===== src/rtl/opt2_booth_mac.sv =====
// Radix-4 Booth multiply-accumulate with a carry-save accumulator and a registered
// carry-propagate resolve stage; frames are delimited by in_first/in_last.
module opt2_booth_mac #(
  parameter int DATA_WIDTH = 8,
  parameter int ACC_WIDTH  = 32,
  parameter int INPUT_PIP  = 1
) (
  input  logic                  clk,
  input  logic                  rst,
  input  logic                  in_valid,
  input  logic                  in_first,
  input  logic                  in_last,
  input  logic                  in_signed,
  input  logic [DATA_WIDTH-1:0] operand_a,
  input  logic [DATA_WIDTH-1:0] operand_b,
  output logic [ACC_WIDTH-1:0]  acc_sum,
  output logic [ACC_WIDTH-1:0]  acc_carry,
  output logic                  out_valid,
  output logic [ACC_WIDTH-1:0]  out_data
);

  localparam int E   = DATA_WIDTH + 2;
  localparam int NPP = E / 2;

  logic                  w_s0_valid;
  logic                  w_s0_first;
  logic                  w_s0_last;
  logic                  w_s0_signed;
  logic [DATA_WIDTH-1:0] w_s0_a;
  logic [DATA_WIDTH-1:0] w_s0_b;

  generate
    if (INPUT_PIP != 0) begin : g_pip
      logic                  r_valid;
      logic                  r_first;
      logic                  r_last;
      logic                  r_signed;
      logic [DATA_WIDTH-1:0] r_a;
      logic [DATA_WIDTH-1:0] r_b;

      always_ff @(posedge clk) begin
        if (rst) begin
          r_valid <= 1'b0;
          r_first <= 1'b0;
          r_last  <= 1'b0;
        end else begin
          r_valid <= in_valid;
          r_first <= in_first;
          r_last  <= in_last;
        end
      end

      // Data path registers carry no reset; r_valid qualifies them.
      always_ff @(posedge clk) begin
        r_signed <= in_signed;
        r_a      <= operand_a;
        r_b      <= operand_b;
      end

      assign w_s0_valid  = r_valid;
      assign w_s0_first  = r_first;
      assign w_s0_last   = r_last;
      assign w_s0_signed = r_signed;
      assign w_s0_a      = r_a;
      assign w_s0_b      = r_b;
    end else begin : g_comb
      assign w_s0_valid  = in_valid;
      assign w_s0_first  = in_first;
      assign w_s0_last   = in_last;
      assign w_s0_signed = in_signed;
      assign w_s0_a      = operand_a;
      assign w_s0_b      = operand_b;
    end
  endgenerate

  function automatic logic [ACC_WIDTH-1:0] booth_pp(input logic [2:0] trip,
                                                    input logic [ACC_WIDTH-1:0] m);
    logic [ACC_WIDTH-1:0] pp;
    case (trip)
      3'b001, 3'b010: pp = m;
      3'b011:         pp = m << 1;
      3'b100:         pp = -(m << 1);
      3'b101, 3'b110: pp = -m;
      default:        pp = '0;
    endcase
    return pp;
  endfunction

  logic [E-1:0]         w_a_ext;
  logic [E-1:0]         w_b_ext;
  logic [E:0]           w_b_pad;
  logic [ACC_WIDTH-1:0] w_mcand;

  assign w_a_ext = w_s0_signed ? {{2{w_s0_a[DATA_WIDTH-1]}}, w_s0_a} : {2'b00, w_s0_a};
  assign w_b_ext = w_s0_signed ? {{2{w_s0_b[DATA_WIDTH-1]}}, w_s0_b} : {2'b00, w_s0_b};
  assign w_b_pad = {w_b_ext, 1'b0};
  assign w_mcand = {{(ACC_WIDTH-E){w_a_ext[E-1]}}, w_a_ext};

  logic [ACC_WIDTH-1:0] r_acc_sum;
  logic [ACC_WIDTH-1:0] r_acc_carry;
  logic                 r_resolve;
  logic                 r_out_valid;
  logic [ACC_WIDTH-1:0] r_out_data;

  logic [ACC_WIDTH-1:0] w_cs_sum   [0:NPP];
  logic [ACC_WIDTH-1:0] w_cs_carry [0:NPP];

  // A first beat restarts from zero instead of the running carry-save pair.
  assign w_cs_sum[0]   = w_s0_first ? '0 : r_acc_sum;
  assign w_cs_carry[0] = w_s0_first ? '0 : r_acc_carry;

  generate
    for (genvar gi = 0; gi < NPP; gi++) begin : g_csa
      logic [ACC_WIDTH-1:0] w_pp;
      assign w_pp = booth_pp(w_b_pad[2*gi+2 -: 3], w_mcand) << (2*gi);
      assign w_cs_sum[gi+1]   = w_cs_sum[gi] ^ w_cs_carry[gi] ^ w_pp;
      assign w_cs_carry[gi+1] = ((w_cs_sum[gi] & w_cs_carry[gi]) |
                                 (w_cs_sum[gi] & w_pp) |
                                 (w_cs_carry[gi] & w_pp)) << 1;
    end
  endgenerate

  always_ff @(posedge clk) begin
    if (rst) begin
      r_acc_sum   <= '0;
      r_acc_carry <= '0;
      r_resolve   <= 1'b0;
      r_out_valid <= 1'b0;
      r_out_data  <= '0;
    end else begin
      if (w_s0_valid) begin
        r_acc_sum   <= w_cs_sum[NPP];
        r_acc_carry <= w_cs_carry[NPP];
      end
      r_resolve   <= w_s0_valid & w_s0_last;
      r_out_valid <= r_resolve;
      if (r_resolve) begin
        r_out_data <= r_acc_sum + r_acc_carry;
      end
    end
  end

  assign acc_sum   = r_acc_sum;
  assign acc_carry = r_acc_carry;
  assign out_valid = r_out_valid;
  assign out_data  = r_out_data;

endmodule


===== config.mk =====
export PLATFORM = ihp-sg13g2
export DESIGN_NAME = opt2_booth_mac
export DESIGN_NICKNAME = d
export VERILOG_FILES = /design/src/rtl/opt2_booth_mac.sv
export SDC_FILE = /design/constraint.sdc
export NUM_CORES = 1
export LEC_CHECK = 0
export BUFFER_PORTS_ARGS = -buffer_cell sg13g2_buf_2
export CAP_MARGIN = 25
export CORE_UTILIZATION = 60
export DETAILED_ROUTE_END_ITERATION = 16
export PLACE_DENSITY_LB_ADDON = 0.05
export SYNTH_ARGS = -nofsm -noshare
export SYNTH_HDL_FRONTEND = slang
export SYNTH_SLANG_ARGS = --single-unit

===== constraint.sdc =====
create_clock -name clk -period 2.5 [get_ports clk]
set_input_delay 0.5 -clock clk [delete_from_list [all_inputs] [get_ports clk]]
set_output_delay 0.5 -clock clk [all_outputs]
set_load 0.01 [all_outputs]

# ---- Word level (Yosys, flattened, before mapping)
# Index checks and enable logic that the tools add are counted.
dict set report op_classes {
  mux 9
  n_addsub 3
  bitwise_logic 36
  eq_ne 27
  n_reduce_logical 8
}
# op count
set op_table {}
lappend op_table {{$and A31 B31 Y31} 15}
lappend op_table {{$xor A32 B32 Y32} 10}
lappend op_table {{$or A31 B31 Y31} 10}
lappend op_table {{$pmux W30 S4} 1}
lappend op_table {{$pmux W28 S4} 1}
lappend op_table {{$pmux W26 S4} 1}
lappend op_table {{$pmux W24 S4} 1}
lappend op_table {{$pmux W32 S3} 1}
lappend op_table {{$mux W32} 2}
lappend op_table {{$neg A32 Y32} 2}
lappend op_table {{$eq A3 B3 Y1 const B} 12}
lappend op_table {{$add A32 B32 Y32} 1}
lappend op_table {{$eq A3 B2 Y1 const B} 8}
lappend op_table {{$mux W10} 2}
lappend op_table {{$reduce_or A2 Y1} 8}
lappend op_table {{$eq A3 B1 Y1 const B} 4}
lappend op_table {{$eq A2 B2 Y1 const B} 2}
lappend op_table {{$eq A2 B1 Y1 const B} 1}
lappend op_table {{$and A1 B1 Y1} 1}
dict set report totals {
  input_bits 22
  elab_cells 94
  output_inout_bits 97
  register_bits 117
}

# ---- Longest topological paths before layout
# Gate-level depths: netlist of run 1.
dict set report logic_depth {
  depth_word 18
  ltp_mapped 20
  depth_no_buf 12
}

# ---- Worst setup path before layout of run 1
# OpenSTA, ideal clock, no wires.
dict set report synth_path {
  kind {flip-flop to flip-flop}
  startpoint {register g_pip.r_a[1]}
  endpoint {register r_acc_sum[15], in the netlist acc_sum[15]}
  required_ps 2379
  stages_incl_launch_ff 18
  synth_period_minus_slack_ps 2226
  path_buffers 6
  arrival_time_ps 2104
  path_slack_ps 274
  setup_ps 121
  cell_sequence {dfrbpq_1 > buf_8 > or4_1 > buf_4 > o21ai_1 > buf_4 > nand2_2 > buf_8 > buf_8 > o21ai_1 > a221oi_1 > o21ai_1 > xor2_1 > a221oi_1 > or4_1 > buf_2 > and3_1 > or3_1}
}
dict set report synth_between {
  elab_chain_len 17
  elab_cells_between_ends 36
  classes_between {add/sub (2); mux (6); bitwise (28)}
}
# item line
set synth_rtl {}
lappend synth_rtl {{start: declaration} 38} ;# logic [DATA_WIDTH-1:0] r_a;
lappend synth_rtl {{start signal: assignment} 56} ;# r_a <= operand_a;
lappend synth_rtl {{$mux W10 (*)} 94} ;# assign w_a_ext = w_s0_signed ? {{2{w_s0_a[DATA_WIDTH-1]}}, w_s0_a} : {2'b00, w_s0_a};
lappend synth_rtl {{$neg A32 Y32 (on tied branches)} {83, 82}}
lappend synth_rtl {{$pmux W32 S3} 79} ;# case (trip)
lappend synth_rtl {{$and A31 B31 Y31} 118} ;# (w_cs_sum[gi] & w_pp) |
lappend synth_rtl {{$or A31 B31 Y31} 117} ;# assign w_cs_carry[gi+1] = ((w_cs_sum[gi] & w_cs_carry[gi]) |
lappend synth_rtl {{$or A31 B31 Y31} 118}
lappend synth_rtl {{$and A31 B31 Y31} 117}
lappend synth_rtl {{$or A31 B31 Y31} 117}
lappend synth_rtl {{$or A31 B31 Y31} 118}
lappend synth_rtl {{$and A31 B31 Y31} 117}
lappend synth_rtl {{$or A31 B31 Y31} 117}
lappend synth_rtl {{$or A31 B31 Y31} 118}
lappend synth_rtl {{$and A31 B31 Y31} 117}
lappend synth_rtl {{$or A31 B31 Y31} 117}
lappend synth_rtl {{$or A31 B31 Y31} 118}
lappend synth_rtl {{$xor A32 B32 Y32} 116} ;# assign w_cs_sum[gi+1] = w_cs_sum[gi] ^ w_cs_carry[gi] ^ w_pp;
lappend synth_rtl {{$xor A32 B32 Y32 (*)} 116}
lappend synth_rtl {{end signal: assignment} 132} ;# r_acc_sum <= w_cs_sum[NPP];
lappend synth_rtl {{end: declaration} 99} ;# logic [ACC_WIDTH-1:0] r_acc_sum;
# Every way passes the cells marked *; elsewhere a longest branch is shown, timed or not.
# A chain may end at the register's enable or synchronous reset.

# ---- Worst setup path after layout of run 1
dict set report layout_path {
  startpoint {register g_pip.r_a[2]}
  endpoint {register r_acc_sum[12], in the netlist acc_sum[12]}
}
# Same word-level chain as after synthesis.

==> key figures, run 1 <==
Route
  • Post-route ant nets: 0
  • Vias per inst: 6.66
  • Drt pass-1 iters: 5
  • Residual DRC: 0
  • Via count: 18095
  • Routed WL: 73.2 mm
  • Drt first-iter violations: 1760
  • DR WL/cell: 26.9 µm

Pwr
  • Clock power frac: 24.8%
  • Logic pwr share: 49.2%
  • P_leak: 937 nW
  • Sequential Power Share: 26.0%
  • Net Sw Frac: 37.7%
  • Psw: 0.00422 W
  • Max IR drop VDD: 0.0158 V
  • Pint: 0.00698 W
  • Power Total: 0.0112 W
  • Pwr dens: 349 mW/mm²

Logic synthesis
  • Area of the mapped netlist: 0.0270 mm²
  • Distinct cells, synth: 38
  • Post-Synthesis Cells: 2278
  • Sequential area share after synthesis: 20.5%
  • Primary FF master, synth: dfrbpq_1
  • Syn avg cell area: 11.8 µm²
  • #FFs+latches synth: 113
  • Yosys Warn Count: 1

Timing
  • Final Worst Setup Slack: -0.0392 ns
  • Worst-margin pin slew: 0.493 ns
  • Period minus WS final: 2.54 ns
  • Setup_tns: -0.0935 ns
  • Slew HR: 80.3%
  • Final Cycle Share: 102%
  • FMAX: 394 MHz
  • Hold Fails Final Rpt: 0
  • Max-fanout violation count: 1
  • Final clock skew: 0.00786 ns
  • Slew Limit Fails: 0
  • Final-report setup violation count: 5
  • RSZ-0062 raised after global routing: yes

Floorplan
  • Starting Density: 61.3%
  • # IOs: 119
  • Tap Cells: 0
  • Die footprint: 0.0610 mm²
  • Die height: 247 µm
  • Chip Width: 247 µm
  • Row cnt: 55
  • Core Region: 0.0440 mm²

Global routing
  • Vias in the first global route: 16607
  • First-pass GRT wire length: 110 mm
  • Initial antenna violation count: 0
  • Gr ovfl total: 0
  • Total GRT Usage: 15.0%
  • Pin count of the biggest net entering global routing: 17

Setup path
  • Crit. End Element: flip-flop
  • Critical path's slowest cell: or4_1
  • Worst Path Arrival: 2.78 ns
  • Reg2Reg Depth: 16
  • Instance count on the critical path: 16
  • Setup crit end: acc_sum[12]$_SDFFE_PP0P_
  • End of the worst register-to-register path: acc_sum[12]$_SDFFE_PP0P_
  • CP startpoint: g_pip.r_a[2]$_DFF_P_
  • CP startpoint kind: flip-flop
  • R2R setup slack: -0.04 ns
  • Worst setup path class: flip-flop to flip-flop
  • Crit path max-delay family: compound AO/OA/AOI/OAI gates
  • Peak fanout along the critical path: 8
  • WP buf/inv: 4
  • WP data required: 2.74 ns
  • Worst path cell trace: or4_1, buf_8, o21ai_1, buf_8, nand2_2, buf_8, o21ai_1, a221oi_1, a221oi_1, buf_2, a221oi_1, nor4_2, xor2_1, xnor2_1, xnor2_1, a21oi_1
  • CP peak stage delay: 0.24 ns
  • Critical R2R Launch: g_pip.r_a[2]$_DFF_P_

Finish
  • Leading cell type in the layout, fill and taps excluded: buf_1
  • Area occupied by multi-input gates: 0.0184 mm²
  • Share of cells above drive strength 1: 13.2%
  • Final net count: 2728
  • ANT cells: 0
  • Sequential cell area: 0.00555 mm²
  • Fillers: 2176
  • Most frequent cells in the layout: buf_1 (337), o21ai_1 (278), buf_2 (196), a21oi_1 (189), nand2_1 (189)
  • Finished Core Util: 72.9%
  • Area growth syn-to-layout: 19.0%

Clock tree
  • Worst-path clk slew: 0.03 ns
  • CTS sink cnt: 113
  • Cts bufs inserted: 49
  • Deepest clock path buffer count: 3
  • H-tree Lvls: 5
  • CTS tree: done
  • CTS Root Cell: buf_8
  • Skew-Pair Late Insertion Delay: 0.37 ns
  • CTS Hold Bufs: 0

Placed design
  • Post-DP HPWL: 55.7 mm
  • Place WS: -0.0546 ns
  • Gp weighted congestion: 0.564
  • Port Buffers: 113

Worst hold path
  • Hold Path Origin: operand_a[1]
  • Tightest Hold Check Type: input pin to flip-flop

Outcome
  • Failing checks: max-fanout violations, negative setup slack
  • Status: finished with violations

Run
  • Max_cap viols: 0
## stage by stage
stage,hold WS (ns),area (µm²),instances
finish,0.214,32100,2719
global route,0.176,32100,2719
CTS,0.186,30400,2620
detailed placement,0.260,28700,2547
global placement,0.258,28700,2547
floorplan,0.253,27800,2394
## layer usage
| layer | global-route usage, % | wire length, µm | part of all wire (%) | vias up |
|---|---|---|---|---|
| Metal4 | 0.676 | 6310 | 8.6 | 30 |
| Metal1 | - | - | - | 8694 |
| Metal3 | 25.2 | 33700 | 46 | 1067 |
| Metal2 | 35.1 | 33000 | 45 | 8304 |
| Metal5 | 0.0850 | 186 | 0.25 | - |
## layout make-up
| class | count | area share [%] |
|---|---|---|
| Sequential cell | 113 | 17.3 |
| Clock inverter | 15 | 0.254 |
| Timing Repair Buffer | 574 | 16.7 |
| Inverter | 65 | 1.10 |
| Clock buffer | 49 | 4.69 |
| Tie cell | 118 | 2.67 |
| Multi-Input combinational cell | 1785 | 57.3 |
## synth_stat cells (2+ instances only)
cell type  count  area [µm²]
o21ai_1      278        2520
buf_1        207        1500
a21oi_1      200        1810
nand2_1      196        1420
nor2_1       192        1390
xnor2_1      167        2420
dfrbpq_1     113        5540
nor3_1        87         789
nand3_1       72         653
a221oi_1      71        1030
buf_2         66         599
inv_1         65         354
nand4_1       62         675
xor2_1        57         827
and2_1        54         490
a22oi_1       53         575
a21o_1        43         546
nor2b_1       38         345
nand2b_1      32         290
and3_1        28         356
or2_1         28         254
or3_1         28         356
buf_4         24         348
mux2_1        20         363
nand3b_1      20         254
nor4_1        18         196
buf_8         13         307
and4_1        11         160
a21oi_2        7         102
or4_1          7         102
nor2_2         5        54.4
nand2_2        4        43.5
nor4_2         4        87.1
buf_16         3         136
nor3_2         2        32.7
## worst min path at each step
stage                                 endpoint  slack (ns)  cells after the start
after global routing      g_pip.r_b[3]$_DFF_P_        0.18                      1
after global placement    r_resolve$_SDFF_PP0_        0.26                      1
after CTS                 g_pip.r_b[7]$_DFF_P_        0.19                      1
after floorplan           r_resolve$_SDFF_PP0_        0.25                      1
after detailed placement  r_resolve$_SDFF_PP0_        0.26                      1
final                     g_pip.r_a[1]$_DFF_P_        0.21                      1
## timing repair
action                     in CTS  in global routing
setup buffers                   9                100
gates resized for setup         3                133
setup endpoints to repair      18                 55
pin swaps                       9                158
## sequential cells by signal, indices dropped and copies added (netlist names)
name and cells:
acc_sum 32, out_data 32, acc_carry 27, g_pip.r_a 8
g_pip.r_b 8, g_pip.r_first 1, g_pip.r_last 1, g_pip.r_signed 1
g_pip.r_valid 1, out_valid 1, r_resolve 1
## cell families after synthesis
group / Yosys count / synth area share (%)
simple gates: 889 / 29.5
compound gates: 652 / 24.4
buf+inv: 378 / 12.0
xor+xnor: 224 / 12.1
flops: 113 / 20.5
mux: 20 / 1.35
other cells: 2 / 0.0538
## power groups by stage
stage | Clock, W | Combinational, W | Sequential, W
2_1_floorplan | 0 | 0.00395 | 0.00280
3_3_place_gp | 0 | 0.00475 | 0.00292
3_5_place_dp | 0 | 0.00487 | 0.00293
4_1_cts | 0.00279 | 0.00496 | 0.00291
5_1_grt | 0.00290 | 0.00599 | 0.00294
6_report | 0.00277 | 0.00552 | 0.00291
No activity file was read; power rests on OpenSTA's default activity.
==> run 2: changes to the inputs <==
--- a/config.mk
+++ b/config.mk
@@ -7,7 +7,7 @@
 export LEC_CHECK = 0
 export BUFFER_PORTS_ARGS = -buffer_cell sg13g2_buf_2
 export CAP_MARGIN = 25
-export CORE_UTILIZATION = 60
+export CORE_UTILIZATION = 49
 export DETAILED_ROUTE_END_ITERATION = 16
 export PLACE_DENSITY_LB_ADDON = 0.05
 export SYNTH_ARGS = -nofsm -noshare
==> key figures, run 2 (same netlist as run 1, synthesis figures left out) <==
Outcome
  • Status: finished with violations
  • Failing checks: max-fanout violations, negative setup slack

Global routing
  • First-pass GRT wire length: 115 mm
  • Total GRT Usage: 13.6%
  • Gr ovfl total: 0
  • Pin count of the biggest net entering global routing: 17
  • Vias in the first global route: 16848
  • Initial antenna violation count: 0

Route
  • Vias per inst: 6.44
  • Routed WL: 78.1 mm
  • Post-route ant nets: 0
  • Drt pass-1 iters: 7
  • Via count: 18024
  • Drt first-iter violations: 1191
  • Residual DRC: 0
  • DR WL/cell: 27.9 µm

Clock tree
  • Cts bufs inserted: 49
  • CTS Root Cell: buf_8
  • CTS tree: done
  • H-tree Lvls: 5
  • Worst-path clk slew: 0.02 ns
  • CTS sink cnt: 113
  • Deepest clock path buffer count: 3
  • Skew-Pair Late Insertion Delay: 0.38 ns

Worst hold path
  • Hold Crit Depth: 1
  • Tightest Hold Check Type: input pin to flip-flop

Finish
  • Leading cell type in the layout, fill and taps excluded: buf_1
  • Finished Core Util: 60.6%
  • Non-Filler Instances: 2797
  • ANT cells: 0
  • Fin area: 0.0327 mm²
  • Share of cells above drive strength 1: 14.1%
  • Area growth syn-to-layout: 21.4%
  • Final net count: 2806
  • Most frequent cells in the layout: buf_1 (400), o21ai_1 (278), buf_2 (197), nand2_1 (187), a21oi_1 (181)
  • Fillers: 3171

Setup path
  • Reg2Reg Depth: 17
  • Worst setup path class: flip-flop to flip-flop
  • Peak fanout along the critical path: 7
  • Crit. End Element: flip-flop
  • CP startpoint kind: flip-flop
  • WP data required: 2.74 ns
  • Worst Path Arrival: 2.80 ns

Floorplan
  • # IOs: 119
  • Tap Cells: 0
  • Die footprint: 0.0727 mm²
  • Core Region: 0.0540 mm²
  • Starting Density: 49.9%
  • Die height: 270 µm
  • Row cnt: 61
  • Chip Width: 270 µm

Pwr
  • P_leak: 1480 nW
  • Power Total: 0.0115 W
  • Max IR drop VDD: 0.0270 V
  • Pwr dens: 351 mW/mm²

Placed design
  • Post-DP HPWL: 61.7 mm
  • DP Cell Count: 2620
  • Gp weighted congestion: 0.525
  • Dpl cell area: 0.0294 mm²
  • Port Buffers: 113

Timing
  • Slew Limit Fails: 0
  • Slew HR: 80.2%
  • FMAX: 391 MHz
  • Hold Fails Final Rpt: 0
  • Period minus WS final: 2.56 ns
  • Worst-margin pin slew: 0.497 ns
  • Final clock skew: 0.00790 ns
  • RSZ-0062 raised after global routing: yes
  • Max-fanout violation count: 1
  • Final Worst Setup Slack: -0.0575 ns
  • Final Cycle Share: 102%
  • Final-report setup violation count: 9

Run
  • Max_cap viols: 0
## run 2: cell types whose count changed in the layout (fill, tap and decap cells not counted), moves of 8 or more
cell,before,now
a21oi_1,189,181
a21oi_2,18,26
buf_1,337,400
buf_4,7,25
nor3_1,85,77
nor3_2,4,12
## run 2: layout make-up
type	instances	area [µm²]	share of cell area (%)
tie cells	118	856	2.62
clock buffers	49	1500	4.59
flip-flops and latches	113	5550	17.0
clock inverters	15	81.6	0.249
multi-input cells	1785	18500	56.6
repair buffers	652	5870	17.9
inverters	65	356	1.09
## run 2: worst max-delay path: stages, from the launching register on
cell and delay, ns:
dfrbpq_2 0.21, or4_1 0.26, o21ai_1 0.20, buf_8 0.14, nand2_2 0.09, buf_8 0.11
buf_2 0.08, buf_8 0.07, o21ai_1 0.12, a221oi_1 0.12, o21ai_1 0.14, buf_2 0.15
xnor2_1 0.14, xor2_1 0.16, xnor2_1 0.14, xor2_1 0.16, nor2_2 0.05, nor3_2 0.08
## run 2: power by group
| group | switching (W) | total [W] | internal, W |
|---|---|---|---|
| clock network | 0.000863 | 0.00278 | 0.00191 |
| registers | 0.000199 | 0.00290 | 0.00271 |
| logic | 0.00327 | 0.00581 | 0.00254 |
| total | 0.00434 | 0.0115 | 0.00716 |
## run 2: worst paths after layout
kind,from,end,slack (ns)
setup / recovery,g_pip.r_a[2]$_DFF_P_,acc_sum[16]$_SDFFE_PP0P_,-0.06
hold / removal,operand_b[3],g_pip.r_b[3]$_DFF_P_,0.21
setup reg to reg,g_pip.r_a[2]$_DFF_P_,acc_sum[16]$_SDFFE_PP0P_,-0.06
hold reg to reg,g_pip.r_last$_SDFF_PP0_,r_resolve$_SDFF_PP0_,0.26
## run 2: timing repair
action,CTS,global route
endpoints found under the setup margin,31,59
hold buffers,0,0
resized for setup,10,138
setup buffers,21,102
pin swaps,23,190
## run 2: per-stage QoR
step	setup slack, ns	hold slack (ns)	setup TNS [ns]
6_report	-0.0575	0.213	-0.271
5_1_grt	-0.197	0.165	-6.37
4_1_cts	-0.0168	0.165	-0.0168
3_5_place_dp	-0.0983	0.257	-1.08
3_3_place_gp	-0.0669	0.257	-0.264
2_1_floorplan	0.274	0.253	0
## run 2: layer usage
metal | vias to the layer above | wire (µm) | GRT usage [%]
Metal1 | 8844 | - | -
Metal3 | 741 | 38800 | 24.7
Metal2 | 8414 | 35200 | 29.7
Metal4 | 25 | 3970 | 0.254
Metal5 | - | 142 | 0
==> run 3: changes to the inputs <==
--- a/config.mk
+++ b/config.mk
@@ -7,9 +7,10 @@
 export LEC_CHECK = 0
 export BUFFER_PORTS_ARGS = -buffer_cell sg13g2_buf_2
 export CAP_MARGIN = 25
-export CORE_UTILIZATION = 49
+export CORE_UTILIZATION = 61
 export DETAILED_ROUTE_END_ITERATION = 16
-export PLACE_DENSITY_LB_ADDON = 0.05
+export PLACE_DENSITY = 0.8
+export REMOVE_ABC_BUFFERS = 1
 export SYNTH_ARGS = -nofsm -noshare
 export SYNTH_HDL_FRONTEND = slang
 export SYNTH_SLANG_ARGS = --single-unit
==> key figures, run 3 (same netlist as run 1, synthesis figures left out) <==
Global routing
  • First-pass GRT wire length: 109 mm
  • Initial antenna violation count: 0
  • Gr ovfl total: 0
  • Total GRT Usage: 14.9%
  • Vias in the first global route: 16421
  • Pin count of the biggest net entering global routing: 17

Floorplan
  • Die footprint: 0.0602 mm²
  • Starting Density: 61.8%
  • Die height: 245 µm
  • Row cnt: 55
  • Tap Cells: 0
  • Chip Width: 245 µm
  • # IOs: 119
  • Core Region: 0.0436 mm²

Route
  • Routed WL: 71.7 mm
  • DR WL/cell: 26.7 µm
  • Drt pass-1 iters: 5
  • Drt first-iter violations: 1899
  • Residual DRC: 0
  • Post-route ant nets: 0
  • Vias per inst: 6.80
  • Via count: 18238

Finish
  • Share of cells above drive strength 1: 12.4%
  • Most frequent cells in the layout: buf_1 (321), o21ai_1 (278), a21oi_1 (192), nand2_1 (190), nor2_1 (184)
  • Fillers: 2156
  • Leading cell type in the layout, fill and taps excluded: buf_1
  • Area growth syn-to-layout: 16.4%
  • Non-Filler Instances: 2684
  • Final net count: 2693
  • ANT cells: 0

Placed design
  • Gp weighted congestion: 0.557
  • DP Cell Count: 2543
  • Post-DP HPWL: 54.6 mm
  • Port Buffers: 113

Setup path
  • Peak fanout along the critical path: 8
  • Crit path top cell by count: buf_4
  • Worst path cell trace: nor4_2, a21oi_2, buf_4, buf_4, buf_4, nor3_1, o21ai_1, a221oi_1, xnor2_1, or2_1, buf_1, nand3_1, nand4_1, xnor2_1, mux2_1, nor2_1
  • CP peak stage delay: 0.23 ns
  • Worst setup path class: flip-flop to flip-flop
  • Critical path's slowest cell: a221oi_1
  • Worst Path Arrival: 2.72 ns
  • Crit. End Element: flip-flop
  • CP startpoint kind: flip-flop
  • WP data required: 2.75 ns

Clock tree
  • Cts bufs inserted: 49
  • CTS Root Cell: buf_8
  • CTS tree: done
  • CTS Hold Bufs: 0
  • Skew-Pair Late Insertion Delay: 0.38 ns
  • CTS sink cnt: 113
  • H-tree Lvls: 5
  • Deepest clock path buffer count: 3
  • Worst-path clk slew: 0.03 ns

Timing
  • Slew Limit Fails: 0
  • FMAX: 404 MHz
  • Final Cycle Share: 98.9%
  • Final-report setup violation count: 0
  • RSZ-0062 raised after global routing: yes
  • Final clock skew: 0.00971 ns
  • Slew HR: 82.9%
  • Hold WS: 0.214 ns
  • Hold Fails Final Rpt: 0
  • Max-fanout violation count: 1
  • Period minus WS final: 2.47 ns
  • Worst-margin pin slew: 0.428 ns

Pwr
  • P_leak: 948 nW
  • Power Total: 0.0111 W
  • Pwr dens: 355 mW/mm²
  • Max IR drop VDD: 0.0120 V

Run
  • Max_cap viols: 0

Outcome
  • Status: finished with violations
  • Failing checks: max-fanout violations

Worst hold path
  • Tightest Hold Check Type: input pin to flip-flop
[run 3: timing repair]
action | 4_1_cts | 5_1_grt
gates resized for setup | 5 | 111
pin swaps | 6 | 137
setup buffers | 4 | 74
setup endpoints to repair | 24 | 56
[run 3: worst paths after layout]
check | start | to | slack, ns | depth (start not counted)
setup reg to reg | g_pip.r_a[1]$_DFF_P_ | acc_sum[26]$_SDFFE_PP0P_ | 0.03 | 16
hold / removal | in_signed | g_pip.r_signed$_DFF_P_ | 0.21 | 1
hold reg to reg | g_pip.r_last$_SDFF_PP0_ | r_resolve$_SDFF_PP0_ | 0.27 | 1
setup / recovery | g_pip.r_a[1]$_DFF_P_ | acc_sum[26]$_SDFFE_PP0P_ | 0.03 | 16
[run 3: critical path: cells and delay by family, from the launching register on]
| kind | cells | cell delay [ns] |
|---|---|---|
| compound gates | 3 | 0.48 |
| xor+xnor | 2 | 0.32 |
| buf+inv | 4 | 0.40 |
| flops | 1 | 0.21 |
| mux | 1 | 0.13 |
| simple gates | 6 | 0.81 |
[run 3: stage by stage]
step / setup TNS (ns) / area [µm²] / worst slack (ns) / util [%]
after floorplan: -72.35 / 24900 / -1.88 / -
after global placement: 0 / 28700 / 0.0118 / 65.7
after detailed placement: -1.23 / 28700 / -0.126 / 65.7
after CTS: 0 / 30300 / 0.00574 / 69.5
after global routing: -1.92 / 31400 / -0.0951 / 72.0
final: 0 / 31400 / 0.0269 / 72.0
[run 3: layout make-up]
class                           instances  area, µm²  share of cell area, %
Clock inverter                         15       81.6                  0.260
Tie cell                              118        856                   2.73
Timing Repair Buffer                  539       4680                   14.9
Sequential cell                       113       5540                   17.6
Clock buffer                           49       1500                   4.79
Multi-Input combinational cell       1785      18400                   58.5
Inverter                               65        356                   1.13
[run 3: report_power, final]
group	switching [W]	total (W)	internal, W
sequential	0.000176	0.00288	0.00270
combinational	0.00316	0.00549	0.00233
clock	0.000859	0.00277	0.00191
total	0.00420	0.0111	0.00694
[run 3: metal layers]
metal | routed length [µm] | up-vias | global-route usage (%)
Metal2 | 33100 | 8270 | 37.0
Metal3 | 30500 | 1300 | 22.5
Metal5 | 186 | - | 0
Metal1 | - | 8624 | -
Metal4 | 7910 | 44 | 1.81
